$ cat src/rtl/cr16_pkg.sv
// Shared CR16 datapath definitions: default widths, reset PC, the link
// writeback sequencer encoding and the 8-bit sign-extension helper.
package cr16_pkg;

    localparam int          CR16_WIDTH    = 16;
    localparam logic [15:0] CR16_RESET_PC = 16'h0000;

    typedef enum logic {
        LINK_IDLE = 1'b0,
        LINK_PEND = 1'b1
    } link_state_t;

    function automatic logic [CR16_WIDTH-1:0] sext8(input logic [7:0] value);
        return {{(CR16_WIDTH-8){value[7]}}, value};
    endfunction

endpackage

$ cat src/rtl/pc_mar_unit_if.sv
// Bus between the CR16 controller/register file and the PC/MAR stage.
// The master side drives the enables and operand values; the slave side
// (the PC/MAR unit) returns its registered PC, MAR, link value and counter.
interface pc_mar_unit_if #(
    parameter int WIDTH     = 16,
    parameter int CNT_WIDTH = 16
);

    logic                 PCEn;
    logic                 jumpEn;
    logic                 branchEn;
    logic                 JALEn;
    logic                 marRegEn;
    logic                 pcToMAREn;
    logic [7:0]           disp;
    logic [WIDTH-1:0]     jump_target;
    logic [WIDTH-1:0]     data_addr;
    logic [WIDTH-1:0]     pc;
    logic [WIDTH-1:0]     mar;
    logic [WIDTH-1:0]     link_addr;
    logic                 link_we;
    logic [CNT_WIDTH-1:0] pc_updates;

    modport master (
        output PCEn, jumpEn, branchEn, JALEn, marRegEn, pcToMAREn,
        output disp, jump_target, data_addr,
        input  pc, mar, link_addr, link_we, pc_updates
    );

    modport slave (
        input  PCEn, jumpEn, branchEn, JALEn, marRegEn, pcToMAREn,
        input  disp, jump_target, data_addr,
        output pc, mar, link_addr, link_we, pc_updates
    );

endinterface

$ cat src/rtl/pc_next_calc.sv
// Combinational next-PC selection: jump beats branch beats increment.
// All sums wrap modulo 2^WIDTH; pc_plus1 is also the JAL return address.
module pc_next_calc
    import cr16_pkg::*;
#(
    parameter int WIDTH = CR16_WIDTH
) (
    input  logic [WIDTH-1:0] pc,
    input  logic [7:0]       disp,
    input  logic [WIDTH-1:0] jump_target,
    input  logic             jumpEn,
    input  logic             branchEn,
    output logic [WIDTH-1:0] pc_next,
    output logic [WIDTH-1:0] pc_plus1
);

    logic [WIDTH-1:0] dispExt;

    // Sign-extend through the shared helper, then resize with sign kept so
    // widths other than the default still get a correct displacement.
    assign dispExt  = WIDTH'($signed(sext8(disp)));
    assign pc_plus1 = pc + WIDTH'(1);

    // Priority mux for the next PC value.
    always_comb begin
        pc_next = pc_plus1;
        if (jumpEn) begin
            pc_next = jump_target;
        end else if (branchEn) begin
            pc_next = pc + dispExt;
        end
    end

endmodule

$ cat src/rtl/pc_mar_unit.sv
// PC and memory-address register stage fed by the CR16 controller.
// Holds the PC, MAR, JAL link register, saturating PC-write counter and the
// two-phase sequencer that pulses link_we the cycle after a JAL update.
module pc_mar_unit
    import cr16_pkg::*;
#(
    parameter int               WIDTH     = CR16_WIDTH,
    parameter logic [WIDTH-1:0] RESET_PC  = WIDTH'(CR16_RESET_PC),
    parameter int               CNT_WIDTH = 16
) (
    input logic          clk,
    input logic          reset,
    pc_mar_unit_if.slave bus
);

    logic [WIDTH-1:0]     pcReg;
    logic [WIDTH-1:0]     marReg;
    logic [WIDTH-1:0]     linkReg;
    logic [CNT_WIDTH-1:0] updCount;
    logic [WIDTH-1:0]     pc_next;
    logic [WIDTH-1:0]     pc_plus1;
    logic                 jalUpdate;
    link_state_t          linkState;
    link_state_t          linkNext;
    logic                 linkWe;

    pc_next_calc #(.WIDTH(WIDTH)) u_next (
        .pc          (pcReg),
        .disp        (bus.disp),
        .jump_target (bus.jump_target),
        .jumpEn      (bus.jumpEn),
        .branchEn    (bus.branchEn),
        .pc_next     (pc_next),
        .pc_plus1    (pc_plus1)
    );

    assign jalUpdate = bus.PCEn & bus.JALEn & bus.jumpEn;

    // Program counter: loads pc_next only when the controller enables it.
    always_ff @(posedge clk) begin
        if (reset) begin
            pcReg <= RESET_PC;
        end else if (bus.PCEn) begin
            pcReg <= pc_next;
        end
    end

    // MAR follows either the load/store address or the fetch address.
    always_ff @(posedge clk) begin
        if (reset) begin
            marReg <= RESET_PC;
        end else if (bus.marRegEn) begin
            marReg <= bus.pcToMAREn ? bus.data_addr : pc_next;
        end
    end

    // Return address captured from the pre-jump PC on a JAL update.
    always_ff @(posedge clk) begin
        if (reset) begin
            linkReg <= '0;
        end else if (jalUpdate) begin
            linkReg <= pc_plus1;
        end
    end

    // Saturating count of PC writes.
    always_ff @(posedge clk) begin
        if (reset) begin
            updCount <= '0;
        end else if (bus.PCEn && (updCount != '1)) begin
            updCount <= updCount + CNT_WIDTH'(1);
        end
    end

    // Link sequencer state register.
    always_ff @(posedge clk) begin
        if (reset) begin
            linkState <= LINK_IDLE;
        end else begin
            linkState <= linkNext;
        end
    end

    // Link sequencer transitions; link_we comes from state alone so there
    // is no input-to-output path.
    always_comb begin
        linkNext = LINK_IDLE;
        linkWe   = 1'b0;
        case (linkState)
            LINK_IDLE: begin
                if (jalUpdate) linkNext = LINK_PEND;
            end
            LINK_PEND: begin
                linkWe = 1'b1;
                if (jalUpdate) linkNext = LINK_PEND;
            end
            default: begin
                linkNext = LINK_IDLE;
            end
        endcase
    end

    assign bus.pc         = pcReg;
    assign bus.mar        = marReg;
    assign bus.link_addr  = linkReg;
    assign bus.link_we    = linkWe;
    assign bus.pc_updates = updCount;

endmodule

$ cat src/flat_wrapper.sv
// flat-port wrapper written by rule: the top's interface ports become plain ports
module pc_mar_unit_flat import cr16_pkg::*;
#(
    parameter int               WIDTH     = CR16_WIDTH,
    parameter logic [WIDTH-1:0] RESET_PC  = WIDTH'(CR16_RESET_PC),
    parameter int               CNT_WIDTH = 16
)
  (clk, reset, bus_PCEn, bus_jumpEn, bus_branchEn, bus_JALEn, bus_marRegEn, bus_pcToMAREn, bus_disp, bus_jump_target, bus_data_addr, bus_pc, bus_mar, bus_link_addr, bus_link_we, bus_pc_updates);
  pc_mar_unit_if #(.WIDTH(WIDTH), .CNT_WIDTH(CNT_WIDTH)) bus_i ();
  input logic clk;
  input logic reset;
  input wire logic [$bits(bus_i.PCEn)-1:0] bus_PCEn;
  input wire logic [$bits(bus_i.jumpEn)-1:0] bus_jumpEn;
  input wire logic [$bits(bus_i.branchEn)-1:0] bus_branchEn;
  input wire logic [$bits(bus_i.JALEn)-1:0] bus_JALEn;
  input wire logic [$bits(bus_i.marRegEn)-1:0] bus_marRegEn;
  input wire logic [$bits(bus_i.pcToMAREn)-1:0] bus_pcToMAREn;
  input wire logic [$bits(bus_i.disp)-1:0] bus_disp;
  input wire logic [$bits(bus_i.jump_target)-1:0] bus_jump_target;
  input wire logic [$bits(bus_i.data_addr)-1:0] bus_data_addr;
  output wire logic [$bits(bus_i.pc)-1:0] bus_pc;
  output wire logic [$bits(bus_i.mar)-1:0] bus_mar;
  output wire logic [$bits(bus_i.link_addr)-1:0] bus_link_addr;
  output wire logic [$bits(bus_i.link_we)-1:0] bus_link_we;
  output wire logic [$bits(bus_i.pc_updates)-1:0] bus_pc_updates;
  assign bus_i.PCEn = bus_PCEn;
  assign bus_i.jumpEn = bus_jumpEn;
  assign bus_i.branchEn = bus_branchEn;
  assign bus_i.JALEn = bus_JALEn;
  assign bus_i.marRegEn = bus_marRegEn;
  assign bus_i.pcToMAREn = bus_pcToMAREn;
  assign bus_i.disp = bus_disp;
  assign bus_i.jump_target = bus_jump_target;
  assign bus_i.data_addr = bus_data_addr;
  assign bus_pc = bus_i.pc;
  assign bus_mar = bus_i.mar;
  assign bus_link_addr = bus_i.link_addr;
  assign bus_link_we = bus_i.link_we;
  assign bus_pc_updates = bus_i.pc_updates;
  pc_mar_unit #(.WIDTH(WIDTH), .RESET_PC(RESET_PC), .CNT_WIDTH(CNT_WIDTH)) u_core (.clk(clk), .reset(reset), .bus(bus_i));
endmodule
$ cat config.mk
export PLATFORM = ihp-sg13g2
export DESIGN_NAME = pc_mar_unit_flat
export DESIGN_NICKNAME = d
export VERILOG_FILES = /design/src/rtl/cr16_pkg.sv /design/src/rtl/pc_mar_unit_if.sv /design/src/rtl/pc_next_calc.sv /design/src/rtl/pc_mar_unit.sv /design/src/flat_wrapper.sv
export SDC_FILE = /design/constraint.sdc
export NUM_CORES = 1
export LEC_CHECK = 0
export BUFFER_PORTS_ARGS = -buffer_cell sg13g2_buf_2
export CELL_PAD_IN_SITES_DETAIL_PLACEMENT = 1
export CELL_PAD_IN_SITES_GLOBAL_PLACEMENT = 2
export CORE_MARGIN = 22
export CORE_UTILIZATION = 35
export DETAILED_ROUTE_END_ITERATION = 16
export HOLD_SLACK_MARGIN = 0.08
export MAX_ROUTING_LAYER = Metal4
export PLACE_DENSITY = 0.92
export SYNTH_ARGS = -nofsm -noshare
export SYNTH_HDL_FRONTEND = slang
export SYNTH_SLANG_ARGS = --single-unit
$ cat constraint.sdc
create_clock -name clk -period 1.69 [get_ports clk]
set_clock_uncertainty 0.05 [all_clocks]
set_input_delay 0 -clock clk [delete_from_list [all_inputs] [get_ports clk]]
set_output_delay 0 -clock clk [all_outputs]
set_load 0.01 [all_outputs]
==> results of run 1 <==
[sequential cells by signal, indices dropped and copies added, names as in the netlist]
register and count:
u_core.bus.pc_updates 16, u_core.linkState 1, u_core.bus.mar 16, u_core.bus.link_addr 16, u_core.bus.pc 16
[layer usage]
layer	GRT usage [%]	vias to the layer above
Metal1	-	2504
Metal2	19.8	2248
Metal3	12.6	111
Metal4	0.0680	0
Metal5	-	-
[cells in the final DEF, fill, tap and decap left out, types with 2 or more instances in the layout]
master / instances
nand4_1: 15
nor4_1: 5
nor2_1: 101
a21oi_1: 62
nand2_1: 46
o21ai_1: 29
nand3_1: 20
a21o_1: 6
a221oi_1: 7
buf_2: 119
nor2b_1: 11
buf_1: 59
dfrbpq_2: 4
or2_1: 5
buf_16: 16
mux2_2: 2
nand2b_1: 19
nor3_1: 11
nand3b_1: 7
xor2_1: 19
and3_1: 6
xnor2_1: 22
inv_1: 34
dlygate4sd3_1: 46
and4_1: 3
dfrbpq_1: 61
tiehi: 65
mux2_1: 17
a21oi_2: 5
a22oi_1: 15
and2_1: 10
[tightest hold or removal path: stages]
cell     delay [ns]
buf_2          0.08
nand3_1        0.06
nand3_1        0.13
nand4_1        0.08
nand3_1        0.07
[cells by family (layout without fill, tap and decap cells)]
| logic type | after synthesis | after routing | synth area share (%) |
|---|---|---|---|
| other cells | 1 | 65 | 0.0866 |
| compound gates | 124 | 124 | 14.6 |
| buf+inv | 67 | 276 | 8.81 |
| flops | 65 | 65 | 38.0 |
| mux | 19 | 19 | 4.16 |
| simple gates | 266 | 266 | 27.2 |
| xor+xnor | 41 | 41 | 7.10 |
[cell type report]
class                           count  area share (%)
Clock buffer                       17            6.61
Clock inverter                     15           0.721
Inverter                           20           0.977
Multi-Input combinational cell    450            39.4
Sequential cell                    65            28.2
Tie cell                           65            4.16
Timing Repair Buffer              224            19.9
[path summary, 6_finish.rpt]
path,startpoint,to,slack [ns],cells past startpoint
max,u_core.bus.pc[0]$_SDFFE_PP0P_,u_core.bus.mar[11]$_SDFFE_PP0P_,0.07,9
max reg2reg,u_core.bus.pc[0]$_SDFFE_PP0P_,u_core.bus.mar[11]$_SDFFE_PP0P_,0.07,9
min reg2reg,u_core.bus.link_addr[0]$_SDFFE_PP0P_,u_core.bus.link_addr[0]$_SDFFE_PP0P_,0.26,2
min,bus_disp[6],u_core.bus.mar[6]$_SDFFE_PP0P_,0.12,5
[timing repair]
action,4_1_cts,5_1_grt
endpoints found under the hold margin,36,0
setup buffers,0,10
gates resized for setup,1,10
pin swaps,0,10
hold buffers,46,0
endpoints found under the setup margin,1,17
[power by group through the flow]
stage               Clock, µW  Combinational, µW  Sequential [µW]
floorplan                   0                370             2230
global placement            0                522             2230
detailed placement          0                538             2230
CTS                      2090                608             2220
global route             2160                688             2230
finish                   2050                626             2220
[stage by stage]
step	util (%)	worst slack, ns	hold WS [ns]
floorplan	-	0.123	0.0698
global placement	41.3	0.0897	0.140
detailed placement	41.3	-0.000139	0.150
CTS	48.0	0.0242	0.108
global route	48.5	-0.0425	0.130
finish	48.5	0.0706	0.123
==> key figures, run 1 <==
Min path
  • Hold WC Path Type: in -> reg

Timing
  • Period utilisation layout: between 90 and 100%
  • Worst slew margin: 85.3%
  • RSZ-0062 raised after global routing: yes
  • Final setup violation count: 0
  • Setup TNS: 0 ns
  • Final hold vios: 0
  • Max-fanout violation count: 1
  • Highest Clock Rate: between 600 and 700 MHz
  • Final max-slew violation count: 0
  • Final Critical Period: 1.62 ns
  • Slew at the pin closest to its max-slew limit: approximately 0.37 ns

Synthesis
  • Sequential fraction of the synthesis area: about two fifths
  • Seq cells post-synth: 65
  • Cell Area, Synth: between 8000 and 9000 µm²
  • Synth top area share: 38.0%
  • Synthesized instance count: between 500 and 600
  • Syn. warnings: 1
  • Ys flop type: dfrbpq_1
  • Area leader, netlist: dfrbpq_1
  • Most frequent cell after synthesis: nor2_1
  • Yosys cell types: 39
  • Average size of a mapped cell: around 14 µm²
  • Top cells by count, synth: nor2_1, a21oi_1, dfrbpq_1
  • Ranking of synthesized cells by area: dfrbpq_1, nor2_1, a21oi_1

Cells and area
  • Area growth, synth to finish: 35.2%
  • Area of the multi-input gates: ~4500 µm²
  • Final std cells w/o fill: 856
  • Layout net count: 891
  • Post-route cell area: approximately 11000 µm²
  • Fraction of layout cells with a size suffix above 1: 18.0%
  • Sequential cell area: between 3000 and 4000 µm²
  • Fill count: between 1500 and 2000
  • Ant. Diodes: 0

Clocking
  • Clk Latency, worst-skew pair: about 0.3 ns
  • Clock transition at path regs: approximately 0.030 ns
  • CTS max path bufs: 2
  • Root Driver: buf_8
  • CTS tree: built
  • H-tree depth: 4
  • CTS buffer count: 17
  • Clk sinks: 65

Pwr
  • Tot Pwr: between 4000 and 5000 µW
  • Clk pwr share: approximately two fifths
  • Cell Int Power: 3910 µW
  • Switching Share: between 20% and 30%
  • Seq pwr share: a little under half
  • Leakage Power: between 0.7 and 0.8 µW
  • Comb pwr share: between 10 and 15%
  • Sw power: about 990 µW
  • Power density over the cells: roughly 430 nW/µm²
  • Max VDD drop: approximately 16 mV

Routing
  • DR WL Metal4: 966 µm
  • Drt drc: 0
  • Via density per instance: approximately 5.7
  • Routed Antenna Nets: 0
  • DRT Pass-1 Iters: 4
  • Drt total wl: 23500 µm
  • Via count: 4863
  • WL/cell: 27.5 µm
  • 1st-iter DRT viols: 303
  • Metal2 wire length: 12200 µm
  • Max layer used: Metal4
  • Metal3 WL post-DR: ~10000 µm

Worst setup path
  • CP arrival: 1.71 ns
  • Startpoint types: register
  • Worst Path Max Fanout: 7
  • Buf/Inv on CP: 1
  • CP max stage delay: ~0.21 ns
  • Endpoint type of the worst setup path: register
  • Top Family by Delay on Critical Path: simple AND/OR/NAND/NOR gates
  • CP dominant cell by count: nand4_1
  • Slowest cell on the critical path: dfrbpq_2
  • Crit Path Class: reg -> reg
  • CP cell instances: nand3_1, nand4_1, nand4_1, buf_2, nand2_2, mux2_1, mux2_2, xnor2_1, a221oi_1
  • Required @ worst endpoint: between 1.5 and 2 ns

Placed design
  • DP Cell Count: around 770
  • Post-DP HPWL: 18300 µm
  • Post-DP Area: just under 10000 µm²
  • Port Buf Inserts: roughly 110
  • Gpl congestion: 0.666

Floorplanning
  • Full die area: approximately 39000 µm²
  • Die height: 199 µm
  • Initial Util: 35.9%
  • Tapcells: 0
  • Die width: between 150 and 200 µm
  • Rows: 40
  • I/O Pins: 113
  • Floorplan Core Area: between 20000 and 25000 µm²

GRT
  • Largest net degree at the start of global routing: 17
  • Number of global-route vias before repair: 5176
  • Initial antenna violation count: 0
  • Total grt overflow: 0
  • First-pass GRT wire length: 35400 µm
  • GRT Util Overall: between 10% and 20%

Run
  • Max-cap viol count: 0

Status
  • Status: finished, violations left
  • Failing checks: fanout limit
Note: power is estimated with default switching activity, not from simulation.
==> run 2, diff against run 1 <==
Settings changed: CORE_MARGIN 22 to default, MAX_ROUTING_LAYER Metal4 to default.
==> key figures, run 2 (synthesized netlist as in run 1, its figures left out) <==
Clocking
  • CTS tree: built
  • H-tree depth: 4
  • Root Driver: buf_8
  • CTS buffer count: 17
  • Clock transition at path regs: 0.03 ns
  • Clk Latency, worst-skew pair: approximately 0.30 ns
  • Clk sinks: 65
  • CTS max path bufs: 2

Routing
  • Via count: ~4900
  • Routed Antenna Nets: 0
  • WL/cell: 27.7 µm
  • Drt total wl: 24100 µm
  • DRT Pass-1 Iters: 4
  • Via density per instance: approximately 5.6
  • 1st-iter DRT viols: ~340
  • Drt drc: 0

Timing
  • Slew at the pin closest to its max-slew limit: around 0.36 ns
  • Final max-slew violation count: 0
  • Fin Hold WS: about 0.12 ns
  • Max-fanout violation count: 1
  • Highest Clock Rate: about 600 MHz
  • Final setup violation count: 0
  • Final hold vios: 0
  • Final Critical Period: 1.65 ns
  • Period utilisation layout: a little over nine tenths
  • Worst slew margin: a little under nine tenths
  • RSZ-0062 raised after global routing: yes

Worst setup path
  • Critical path destination: u_core.bus.pc[9]$_SDFFE_PP0P_
  • Worst reg2reg path depth: 11
  • Required @ worst endpoint: 1.80 ns
  • RR Endpoint: u_core.bus.pc[9]$_SDFFE_PP0P_
  • CP cell instances: a22oi_1, nand4_1, nand4_1, buf_2, nand2_2, buf_1, nor2_1, a22oi_1, buf_2, mux2_1, a21oi_2
  • Crit Path Class: reg -> reg
  • CP arrival: roughly 1.8 ns
  • Slowest cell on the critical path: dfrbpq_2
  • Startpoint types: register
  • CP max stage delay: approximately 0.2 ns
  • Worst Path Max Fanout: 5
  • Endpoint type of the worst setup path: register
  • Reg2reg start: u_core.bus.pc[1]$_SDFFE_PP0P_
  • Setup slack, reg-to-reg: 0.04 ns
  • CP Launch Point: u_core.bus.pc[1]$_SDFFE_PP0P_

Pwr
  • Power density over the cells: 429 nW/µm²
  • Tot Pwr: between 4000 and 5000 µW
  • Max VDD drop: 15.7 mV
  • Leakage Power: 0.722 µW

Cells and area
  • Final core occ: 49.5%
  • Ant. Diodes: 0
  • Final std cells w/o fill: slightly below 900
  • Layout net count: ~900
  • Fraction of layout cells with a size suffix above 1: a little under a fifth
  • Commonest non-fill, non-tap cell in the layout: buf_2
  • Fill count: 1661
  • Area growth, synth to finish: 37.7%
  • Post-route cell area: around 12000 µm²
  • Most frequent cells in the layout: buf_2, nor2_1, tiehi

Placed design
  • Gpl congestion: roughly 0.51
  • Post-DP Area: 9670 µm²
  • DP Cell Count: a little under 800
  • Port Buf Inserts: ~110
  • Post-DP HPWL: approximately 18000 µm

Floorplanning
  • Initial Util: about 36%
  • Tapcells: 0
  • Full die area: between 30000 and 40000 µm²
  • Die width: 190 µm
  • I/O Pins: roughly 110
  • Rows: 40
  • Die height: approximately 190 µm
  • Floorplan Core Area: between 20000 and 25000 µm²

Min path
  • Hold WC Path Type: in -> reg

GRT
  • First-pass GRT wire length: 36700 µm
  • Number of global-route vias before repair: roughly 5200
  • Total grt overflow: 0
  • Largest net degree at the start of global routing: 17
  • Initial antenna violation count: 0
  • GRT Util Overall: 8.96%

Status
  • Status: finished, violations left
  • Failing checks: fanout limit

Run
  • Max-cap viol count: 0
[run 2: cell count changes in the layout (fill, tap and decap cells not counted), sizes merged]
cell	previous run	this run
dlygate4sd3	46	52
buf	195	201
[run 2: cell type report]
| cell class | count | area, µm² | share of cell area, % |
|---|---|---|---|
| sequential | 65 | 3190 | 27.7 |
| inverter | 20 | 111 | 0.959 |
| timing repair buffer | 236 | 2440 | 21.1 |
| clock inverter | 15 | 81.6 | 0.708 |
| clock buffer | 17 | 749 | 6.49 |
| multi-input combinational | 450 | 4500 | 39.0 |
| tie | 65 | 472 | 4.09 |
[run 2: report_power, final]
group	internal (µW)	switching, µW
combinational	316	342
clock	1440	628
sequential	2170	47.4
total	3930	1020
[run 2: what timing repair did]
| item | CTS | global route |
|---|---|---|
| setup buffers | 0 | 13 |
| hold endpoints to repair | 37 | 0 |
| endpoints found under the setup margin | 3 | 24 |
| pin swaps | 2 | 10 |
| hold buffers | 52 | 0 |
| gates resized for setup | 1 | 20 |
| cloned | 0 | 0 |
[run 2: worst max-delay path: cells and delay by family (launching register included)]
family / cells / cell delay (ns)
compound gates: 3 / 0.33
buf+inv: 3 / 0.32
flops: 1 / 0.20
mux: 1 / 0.15
simple gates: 4 / 0.46
[run 2: stage by stage]
step | setup TNS, ns | setup WS [ns]
after detailed placement | 0 | 0.0113
after CTS | 0 | 0.0129
after global placement | 0 | 0.0774
after floorplan | 0 | 0.123
after global routing | -0.435 | -0.0894
final | 0 | 0.0443
[run 2: routing by layer]
metal / up-vias / GRT usage, % / routed length, µm
Metal5: - / 0 / 0
Metal3: 91 / 13.4 / 10100
Metal4: 0 / 0.248 / 695
Metal2: 2279 / 23.3 / 13200
Metal1: 2529 / - / -
[run 2: worst min-delay path by stage]
stage                           from                        endpoint  slack [ns]  cells past startpoint
floorplan           bus_data_addr[3]  u_core.bus.mar[3]$_SDFFE_PP0P_        0.07                      2
finish                   bus_disp[6]  u_core.bus.mar[6]$_SDFFE_PP0P_        0.12                      5
global route             bus_disp[6]  u_core.bus.mar[6]$_SDFFE_PP0P_        0.12                      5
CTS                      bus_disp[6]  u_core.bus.mar[6]$_SDFFE_PP0P_        0.10                      5
detailed placement  bus_data_addr[3]  u_core.bus.mar[3]$_SDFFE_PP0P_        0.15                      3
global placement    bus_data_addr[3]  u_core.bus.mar[3]$_SDFFE_PP0P_        0.14                      3
==> run 3, diff against run 2 <==
Settings changed: PLACE_DENSITY 0.92 to 0.87.
==> key figures, run 3 (synthesized netlist as in run 1, its figures left out) <==
Routing
  • Drt total wl: 23200 µm
  • Drt drc: 0
  • Via count: between 4000 and 5000
  • Via density per instance: approximately 5.6
  • DR WL Metal4: about 330 µm
  • DRT Pass-1 Iters: 4
  • Metal3 WL post-DR: between 10000 and 15000 µm
  • 1st-iter DRT viols: between 200 and 250
  • Routed Antenna Nets: 0
  • WL/cell: approximately 27 µm
  • Metal2 wire length: 12600 µm

GRT
  • GRT Util Overall: under 10%
  • Initial antenna violation count: 0
  • Number of global-route vias before repair: roughly 5000
  • Total grt overflow: 0
  • Largest net degree at the start of global routing: 17
  • First-pass GRT wire length: around 35000 µm

Min path
  • Hold WC Path Type: in -> reg
  • Min-delay src: bus_PCEn
  • Hold path depth: 4

Floorplanning
  • Rows: 40
  • Floorplan Core Area: 23300 µm²
  • Die width: between 150 and 200 µm
  • Die height: approximately 190 µm
  • Tapcells: 0
  • I/O Pins: between 100 and 150
  • Full die area: approximately 36000 µm²
  • Initial Util: between 30% and 40%

Timing
  • Worst slew margin: ~87%
  • Max-fanout violation count: 1
  • Final max-slew violation count: 0
  • Highest Clock Rate: ~600 MHz
  • Final Critical Period: between 1.5 and 2 ns
  • Final hold vios: 0
  • Final setup violation count: 0
  • Period utilisation layout: 98.4%
  • Slew at the pin closest to its max-slew limit: between 0.3 and 0.4 ns
  • RSZ-0062 raised after global routing: yes
  • Setup TNS: 0 ns
  • Post-route setup slack: about 0.028 ns

Cells and area
  • Post-route cell area: around 11000 µm²
  • Layout net count: 897
  • Area growth, synth to finish: 36.3%
  • Commonest non-fill, non-tap cell in the layout: buf_2
  • Final std cells w/o fill: ~860
  • Ant. Diodes: 0
  • Fraction of layout cells with a size suffix above 1: 17.5%
  • Most frequent cells in the layout: buf_2, nor2_1, a21oi_1, tiehi, dfrbpq_1
  • Final core occ: around half

Placed design
  • Port Buf Inserts: about 110
  • Post-Place Setup Slack: approximately 0.039 ns
  • Post-DP HPWL: 17800 µm
  • DP Cell Count: 771
  • Post-DP Area: ~9700 µm²
  • Gpl congestion: approximately 0.52

Worst setup path
  • Crit Path Class: reg -> reg
  • Worst Path Max Fanout: 6
  • Reg2reg start: u_core.bus.pc[1]$_SDFFE_PP0P_
  • Worst reg2reg path depth: 9
  • Required @ worst endpoint: about 1.8 ns
  • CP arrival: 1.79 ns
  • CP Launch Point: u_core.bus.pc[1]$_SDFFE_PP0P_
  • Endpoint type of the worst setup path: register
  • Startpoint types: register

Clocking
  • Clock transition at path regs: roughly 0.03 ns
  • CTS tree: built
  • CTS buffer count: 17
  • CTS max path bufs: 2
  • H-tree depth: 4
  • Root Driver: buf_8
  • Clk sinks: 65
  • Clk Latency, worst-skew pair: around 0.3 ns

Status
  • Failing checks: fanout limit
  • Status: finished, violations left

Run
  • Max-cap viol count: 0

Pwr
  • Max VDD drop: 3.64 mV
  • Leakage Power: 0.729 µW
  • Power density over the cells: about 430 nW/µm²
[run 3: cell count changes in the layout (fill, tap and decap cells not counted), sizes merged]
cell         delta
buf             -7
dlygate4sd3     +1
[run 3: final timing paths]
kind	slack [ns]	endpoint
worst max-delay path	0.03	u_core.bus.mar[14]$_SDFFE_PP0P_
worst min-delay path	0.07	u_core.bus.pc[14]$_SDFFE_PP0P_
worst max register to register	0.03	u_core.bus.mar[14]$_SDFFE_PP0P_
worst min register to register	0.25	u_core.bus.link_addr[15]$_SDFFE_PP0P_
[run 3: layout make-up]
cell class                 count  area (µm²)
multi-input combinational    450        4450
inverter                      20         111
sequential                    65        3190
clock buffer                  17         749
fill                        1683       11900
clock inverter                15        81.6
tie                           65         472
timing repair buffer         230        2360
[run 3: stage by stage]
step	hold slack (ns)	total power (µW)
2_1_floorplan	0.0698	2600
3_3_place_gp	0.142	2750
3_5_place_dp	0.152	2770
4_1_cts	0.0849	4930
5_1_grt	0.109	5090
6_report	0.0735	4910
[run 3: worst max-delay path, stage by stage (launching register included)]
cell      delay (ns)
dfrbpq_2        0.21
a22oi_1         0.15
nand4_1         0.18
nand4_1         0.11
buf_2           0.14
a21oi_2         0.08
a221oi_1        0.21
mux2_1          0.20
a221oi_1        0.09
a21o_1          0.14
[run 3: where the power goes]
part,switching (µW),internal (µW)
clock,609,1440
combinational,332,307
sequential,43.3,2170
total,984,3920
[run 3: what timing repair did]
| item | 4_1_cts | 5_1_grt |
|---|---|---|
| endpoints found under the hold margin | 33 | 0 |
| hold buffers | 53 | 0 |
| resized for setup | 0 | 8 |
| setup buffers | 0 | 6 |
| setup endpoints to repair | 0 | 14 |
[run 3: routing by layer]
metal	vias up	share of wire (%)	global-route usage (%)
Metal1	2508	-	-
Metal3	53	44	13.4
Metal2	2225	54	22.2
Metal4	0	1.4	0
Metal5	-	0	0
